File: src/rtl/riscp_boot_loader.sv
// riscp_boot_loader: byte-stream loader filling ROM/RAM, then releasing the core.
// Define BOOT_CHECKSUM_EN to require a trailing XOR checksum byte per block.
module riscp_boot_loader #(
  parameter int ROM_AW    = 5,
  parameter int RAM_AW    = 4,
  parameter int CORE_HOLD = 2
) (
  input  logic              clk1,
  input  logic              start_n,
  input  logic              in_valid,
  input  logic [7:0]        in_data,
  output logic              in_ready,
  output logic              rom_we,
  output logic [ROM_AW-1:0] rom_addr,
  output logic [31:0]       rom_wdata,
  output logic              ram_we,
  output logic [RAM_AW-1:0] ram_addr,
  output logic [31:0]       ram_wdata,
  output logic              core_start,
  output logic              boot_done,
  output logic              err
);

  localparam int AW = (ROM_AW > RAM_AW) ? ROM_AW : RAM_AW;
  localparam int HW = $clog2(CORE_HOLD + 1);

  localparam logic [7:0] CMD_ROM = 8'h01;
  localparam logic [7:0] CMD_RAM = 8'h02;
  localparam logic [7:0] CMD_END = 8'hFF;

  typedef enum logic [3:0] {
    S_IDLE,
    S_ADDR,
    S_COUNT,
    S_DATA,
    S_WRITE,
    S_RELEASE,
    S_DONE,
    S_ERROR
`ifdef BOOT_CHECKSUM_EN
    , S_CHECK
`endif
  } state_e;

  state_e        state_q, state_d;
  logic          up_q, up_d;
  logic          tgt_ram_q, tgt_ram_d;
  logic [AW-1:0] addr_q, addr_d;
  logic [7:0]    rem_q, rem_d;
  logic [1:0]    idx_q, idx_d;
  logic [31:0]   word_q, word_d;
  logic [HW-1:0] hold_q, hold_d;
`ifdef BOOT_CHECKSUM_EN
  logic [7:0]    csum_q, csum_d;
`endif

  logic accept;
  logic is_mem;
  logic is_end;

  assign accept = in_valid && in_ready;
  assign is_mem = (in_data == CMD_ROM) || (in_data == CMD_RAM);
  assign is_end = (in_data == CMD_END);

  always_ff @(posedge clk1 or negedge start_n) begin
    if (!start_n) begin
      state_q   <= S_IDLE;
      up_q      <= 1'b0;
      tgt_ram_q <= 1'b0;
      addr_q    <= '0;
      rem_q     <= '0;
      idx_q     <= '0;
      word_q    <= '0;
      hold_q    <= '0;
`ifdef BOOT_CHECKSUM_EN
      csum_q    <= '0;
`endif
    end else begin
      state_q   <= state_d;
      up_q      <= up_d;
      tgt_ram_q <= tgt_ram_d;
      addr_q    <= addr_d;
      rem_q     <= rem_d;
      idx_q     <= idx_d;
      word_q    <= word_d;
      hold_q    <= hold_d;
`ifdef BOOT_CHECKSUM_EN
      csum_q    <= csum_d;
`endif
    end
  end

  always_comb begin
    state_d   = state_q;
    up_d      = 1'b1;
    tgt_ram_d = tgt_ram_q;
    addr_d    = addr_q;
    rem_d     = rem_q;
    idx_d     = idx_q;
    word_d    = word_q;
    hold_d    = hold_q;
`ifdef BOOT_CHECKSUM_EN
    csum_d    = csum_q;
`endif
    unique case (state_q)
      S_IDLE: if (accept) begin
        unique case (1'b1)
          is_mem: begin
            tgt_ram_d = (in_data == CMD_RAM);
            state_d   = S_ADDR;
          end
          is_end: begin
            hold_d  = '0;
            state_d = S_RELEASE;
          end
          default: state_d = S_ERROR;
        endcase
      end
      S_ADDR: if (accept) begin
        addr_d  = in_data[AW-1:0];
        state_d = S_COUNT;
      end
      S_COUNT: if (accept) begin
        rem_d   = in_data;
        idx_d   = '0;
`ifdef BOOT_CHECKSUM_EN
        csum_d  = '0;
`endif
        state_d = (in_data == 8'd0) ? S_IDLE : S_DATA;
      end
      S_DATA: if (accept) begin
        word_d = {word_q[23:0], in_data};
        idx_d  = idx_q + 2'd1;
`ifdef BOOT_CHECKSUM_EN
        csum_d = csum_q ^ in_data;
`endif
        if (idx_q == 2'd3) state_d = S_WRITE;
      end
      S_WRITE: begin
        addr_d = addr_q + AW'(1);
        rem_d  = rem_q - 8'd1;
        if (rem_q == 8'd1) begin
`ifdef BOOT_CHECKSUM_EN
          state_d = S_CHECK;
`else
          state_d = S_IDLE;
`endif
        end else begin
          state_d = S_DATA;
        end
      end
      S_RELEASE: begin
        if (hold_q == HW'(CORE_HOLD)) state_d = S_DONE;
        else hold_d = hold_q + HW'(1);
      end
`ifdef BOOT_CHECKSUM_EN
      S_CHECK: if (accept) begin
        state_d = (in_data == csum_q) ? S_IDLE : S_ERROR;
      end
`endif
      default: ;
    endcase
  end

  always_comb begin
    in_ready   = 1'b0;
    rom_we     = 1'b0;
    ram_we     = 1'b0;
    core_start = 1'b1;
    boot_done  = 1'b0;
    err        = 1'b0;
    unique case (state_q)
      S_IDLE, S_ADDR, S_COUNT, S_DATA: in_ready = up_q;
`ifdef BOOT_CHECKSUM_EN
      S_CHECK: in_ready = 1'b1;
`endif
      S_WRITE: begin
        rom_we = !tgt_ram_q;
        ram_we = tgt_ram_q;
      end
      S_DONE: begin
        core_start = 1'b0;
        boot_done  = 1'b1;
      end
      S_ERROR: err = 1'b1;
      default: ;
    endcase
  end

  assign rom_addr  = addr_q[ROM_AW-1:0];
  assign ram_addr  = addr_q[RAM_AW-1:0];
  assign rom_wdata = word_q;
  assign ram_wdata = word_q;

endmodule

File: config.mk
export PLATFORM = asap7
export DESIGN_NAME = riscp_boot_loader
export DESIGN_NICKNAME = d
export VERILOG_FILES = /design/src/rtl/riscp_boot_loader.sv
export SDC_FILE = /design/constraint.sdc
export NUM_CORES = 1
export LEC_CHECK = 0
export BUFFER_PORTS_ARGS = -buffer_cell BUFx2_ASAP7_75t_R
export CAP_MARGIN = 20
export CORE_UTILIZATION = 54
export CORNER = BC
export DETAILED_ROUTE_END_ITERATION = 10
export HOLD_SLACK_MARGIN = 15.0
export PLACE_DENSITY = 0.82
export SLEW_MARGIN = 20
export SYNTH_ARGS = -nofsm -noshare
export SYNTH_HDL_FRONTEND = slang
export SYNTH_SLANG_ARGS = --single-unit
File: constraint.sdc
# times in ps, capacitances in fF
create_clock -name clk1 -period 180 [get_ports clk1]
set_input_delay 27 -clock clk1 [delete_from_list [all_inputs] [get_ports clk1]]
set_output_delay 27 -clock clk1 [all_outputs]
set_load 2 [all_outputs]
==> flow_results.org <==
** Critical path
- On the critical path the largest part of the delay comes from buffers and inverters.
- Worst Setup End Kind :: output port
- Startpoint class of the critical path :: register
- The slowest stage of the critical path is the DFFASRHQNx1 cell.
- Along the worst path, the maximum fanout reaches 4.
- The critical path is of the register to output port type.
- Arrival @ worst endpoint :: 170 ps
- Required time of the critical path :: 153 ps
- Critical path's largest stage delay :: just over 50 ps
- CP bufs+invs :: 4
- Walking the worst path, the cells encountered are BUFx6f > BUFx12f > OR3x1 > INVx1 > BUFx3.

** Clock network
- Count of clock tree sinks :: 54
- Root Buffer Master :: BUFx2
- Number of buffers between clock root and the deepest sink :: 2
- Number of H-tree branching levels :: 2
- In this run, CTS created clock tree buffers numbering 5.
- CTS tree :: done
- CTS clock-pin slew for the worst setup and hold paths :: 40 ps
- Clock insertion delay at the later pin of the skew report :: about 45 ps

** Floorplan
- Overall die height :: 11.06 µm
- Number of I/O pins :: 90
- Total Die Area :: between 100 and 150 µm²
- The region available for standard cell placement spans 80.35 µm².
- Starting Density :: 55.13%
- FP Rows :: 33
- From left edge to right edge, the die measures 11.06 µm.

** Layout
- Number of nets at the end of the flow :: 499
- The number of antenna diodes in the final layout is 0.
- Post-Layout Inst Area :: 60.74 µm²
- Non-filler instance count after layout :: about 560
- Layout-stage area growth over the synthesis result :: 37.13%
- The layout has around 390 filler cells.
- In the final layout, the share of cells above drive strength 1 is 47.44%.

** Placement
- Input and output buffers added on the ports amount to 89.
- HPWL after detailed placement :: about 640 µm
- Once placement finished, the instance area stood at ~53 µm².
- Placed cell count :: approximately 500
- The congestion estimate from routability-driven global placement came to 0.5205.

** Run
- Max-cap violations in this run came to 0.

** STA
- Slew Viols, Final :: 0
- Headroom to the max-slew limit :: 78.22%
- Final worst setup slack :: -16.79 ps
- Time the worst path needs with I/O delays and setup :: just under 200 ps
- For the pin with the worst max-slew slack, the measured transition is roughly 70 ps.
- Setup repair after global routing could not meet its margin everywhere.
- The worst path uses 109.3% of the clock period.
- On the final layout, the worst clock skew is 5.265 ps.
- Hold Violations, Final :: 0
- Based on the critical path, the design can be clocked at up to 5082 MHz.
- Setup Viol. Count Final :: 39

** Route
- Drt wl/cell :: 1.865 µm
- Routed vias :: between 3000 and 4000
- Antenna-violating nets left :: 0
- Using the TritonRoute via totals, the vias-per-cell ratio works out to roughly 6.4.
- Detailed-route DRC error count :: 0
- Initial detailed-routing violation count :: around 130
- Summed over all layers, the routed wires come to 1.035 mm.
- Iteration count of the initial detailed-routing pass :: 3

** Logic synthesis
- Most area-consuming cells after synthesis :: DFFASRHQNx1, OA21x2, BUFx2
- In this run the cell area of the synthesized design comes to 44.29 µm².
- For this run, asynchronously set or reset flops after synthesis account for 100.0%.
- The most used flip-flop cell after synthesis is DFFASRHQNx1.
- Count of warnings emitted by yosys :: 1
- In the synthesized netlist, the cells that appear most often are DFFASRHQNx1, INVx1, BUFx2.
- Number of register bits inferred by synthesis :: 54
- The share of synthesized area in the top cell type comes to 46.21%.
- Unique masters post-synth :: 34
- In the synthesized netlist, the number of instances is about 330.
- Synthesized area divided by synthesized cell count :: 0.1338 µm²
- Summed over all instances, the cell type with the most area after synthesis is DFFASRHQNx1.
- Sequential cells were found to cover 46.21% of the synthesized design area.

** Global routing
- Residual overflow from global routing :: 0
- Via count of the first global-routing pass :: 3196
- Wire length of the first global-routing pass :: 1.528 mm
- Global routing used under 10% of the available tracks.
- Maximum number of pins on one net before global-route repair :: 35

** Pwr
- In this run the static leakage power is 34.56 nW.
- The design draws 0.002747 W.
- IR Drop Worst-Case VDD :: 12130 µV
- Cell Pwr Density :: ~45000 nW/µm²

** Min path
- The min-delay analysis places its worst path in the category input pin to register.

** Status
- The final reports fail on negative setup slack.
- Run status :: finished, violations left
[repair_timing]
item	4_1_cts	5_1_grt
endpoints found under the setup margin	12	52
hold endpoints to repair	39	0
gates cloned	1	6
hold buffers	15	0
setup buffers	16	5
resized for setup	31	48
pin swaps	7	8
[report_power, final]
group	internal, W	switching (W)
Clock	0.0000542	0.000167
Combinational	0.000813	0.000787
Sequential	0.000756	0.000170
[registers in the layout (all words and copies together) (netlist names)]
name,flops
rom_addr,5
ram_wdata,32
tgt_ram_q,1
up_q,1
idx_q,2
hold_q,2
state_q,3
rem_q,8
[path summary, 6_finish.rpt]
path / depth (start not counted) / start / to / slack, ps
setup reg to reg: 7 / state_q[1] / rem_q[6] / -14
hold reg to reg: 1 / hold_q[1] / hold_q[0] / 45
setup / recovery: 5 / state_q[1] / boot_done / -17
hold / removal: 4 / in_data[6] / ram_wdata[6] / 20
max in group asynchronous: 5 / start_n / state_q[0] / 122
min in group asynchronous: 5 / start_n / rem_q[0] / 25
[cells by family after synthesis]
family	synth area share, %
other cells	0.09875
xor+xnor	0.3621
buf+inv	14.29
flops	46.21
simple gates	20.31
compound gates	18.73
[cell type report]
type	instances	area [µm²]	share of cell area (%)
sequential	54	20.47	33.70
tap	66	1.925	3.169
timing repair buffer	144	13.25	21.82
clock inverter	3	0.4957	0.8161
tie	55	2.406	3.961
multi-input combinational	172	19.29	31.76
inverter	56	2.537	4.177
clock buffer	5	0.3645	0.6001
[cell usage in the layout, fill, tap and decap left out, drive strengths merged]
| cell type | n |
|---|---|
| AOI21 | 3 |
| DFFASRHQN | 54 |
| AND3 | 9 |
| AOI211 | 3 |
| AO32 | 4 |
| NOR2 | 4 |
| XNOR2 | 1 |
| OA22 | 2 |
| NAND2 | 30 |
| AND2 | 15 |
| OR2 | 3 |
| BUF | 149 |
| TIEHI | 55 |
| AND5 | 6 |
| OR3 | 16 |
| OR4 | 5 |
| AO22 | 1 |
| OAI21 | 2 |
| AND4 | 6 |
| CKINVDC | 1 |
| AO21 | 19 |
| AOI22 | 4 |
| OA21 | 32 |
| AO221 | 3 |
| INV | 58 |
| OA211 | 3 |
| NAND3 | 1 |
[metal layers]
layer	vias to the layer above	global-route usage (%)	wire length, µm	share of wire (%)
M7	-	0	0	0
M6	0	0	0	0
M5	0	1.945	24	2.3
M4	43	3.154	129	12
M3	266	19.34	534	52
M2	1918	21.94	347	34
M1	1314	-	-	-
[through the flow]
| step | utilization (%) | hold WS, ps | TNS, ps | worst slack (ps) |
|---|---|---|---|---|
| 5_1_grt | 75.59 | 17.55 | -459.4 | -23.87 |
| 4_1_cts | 71.51 | 19.11 | -105.8 | -16.81 |
| 2_1_floorplan | - | 10.10 | 0 | 5.687 |
| 3_3_place_gp | 65.65 | 38.40 | 0 | 6.138 |
| 3_5_place_dp | 65.65 | 38.92 | 0 | 3.850 |
| 6_report | 75.59 | 19.76 | -203.2 | -16.79 |
[worst min-delay path, stage by stage]
cell	delay, ps
BUFx2	10
BUFx2	15
AND2x2	15
AO21x1	12
Note: power is estimated with default switching activity, not from simulation.
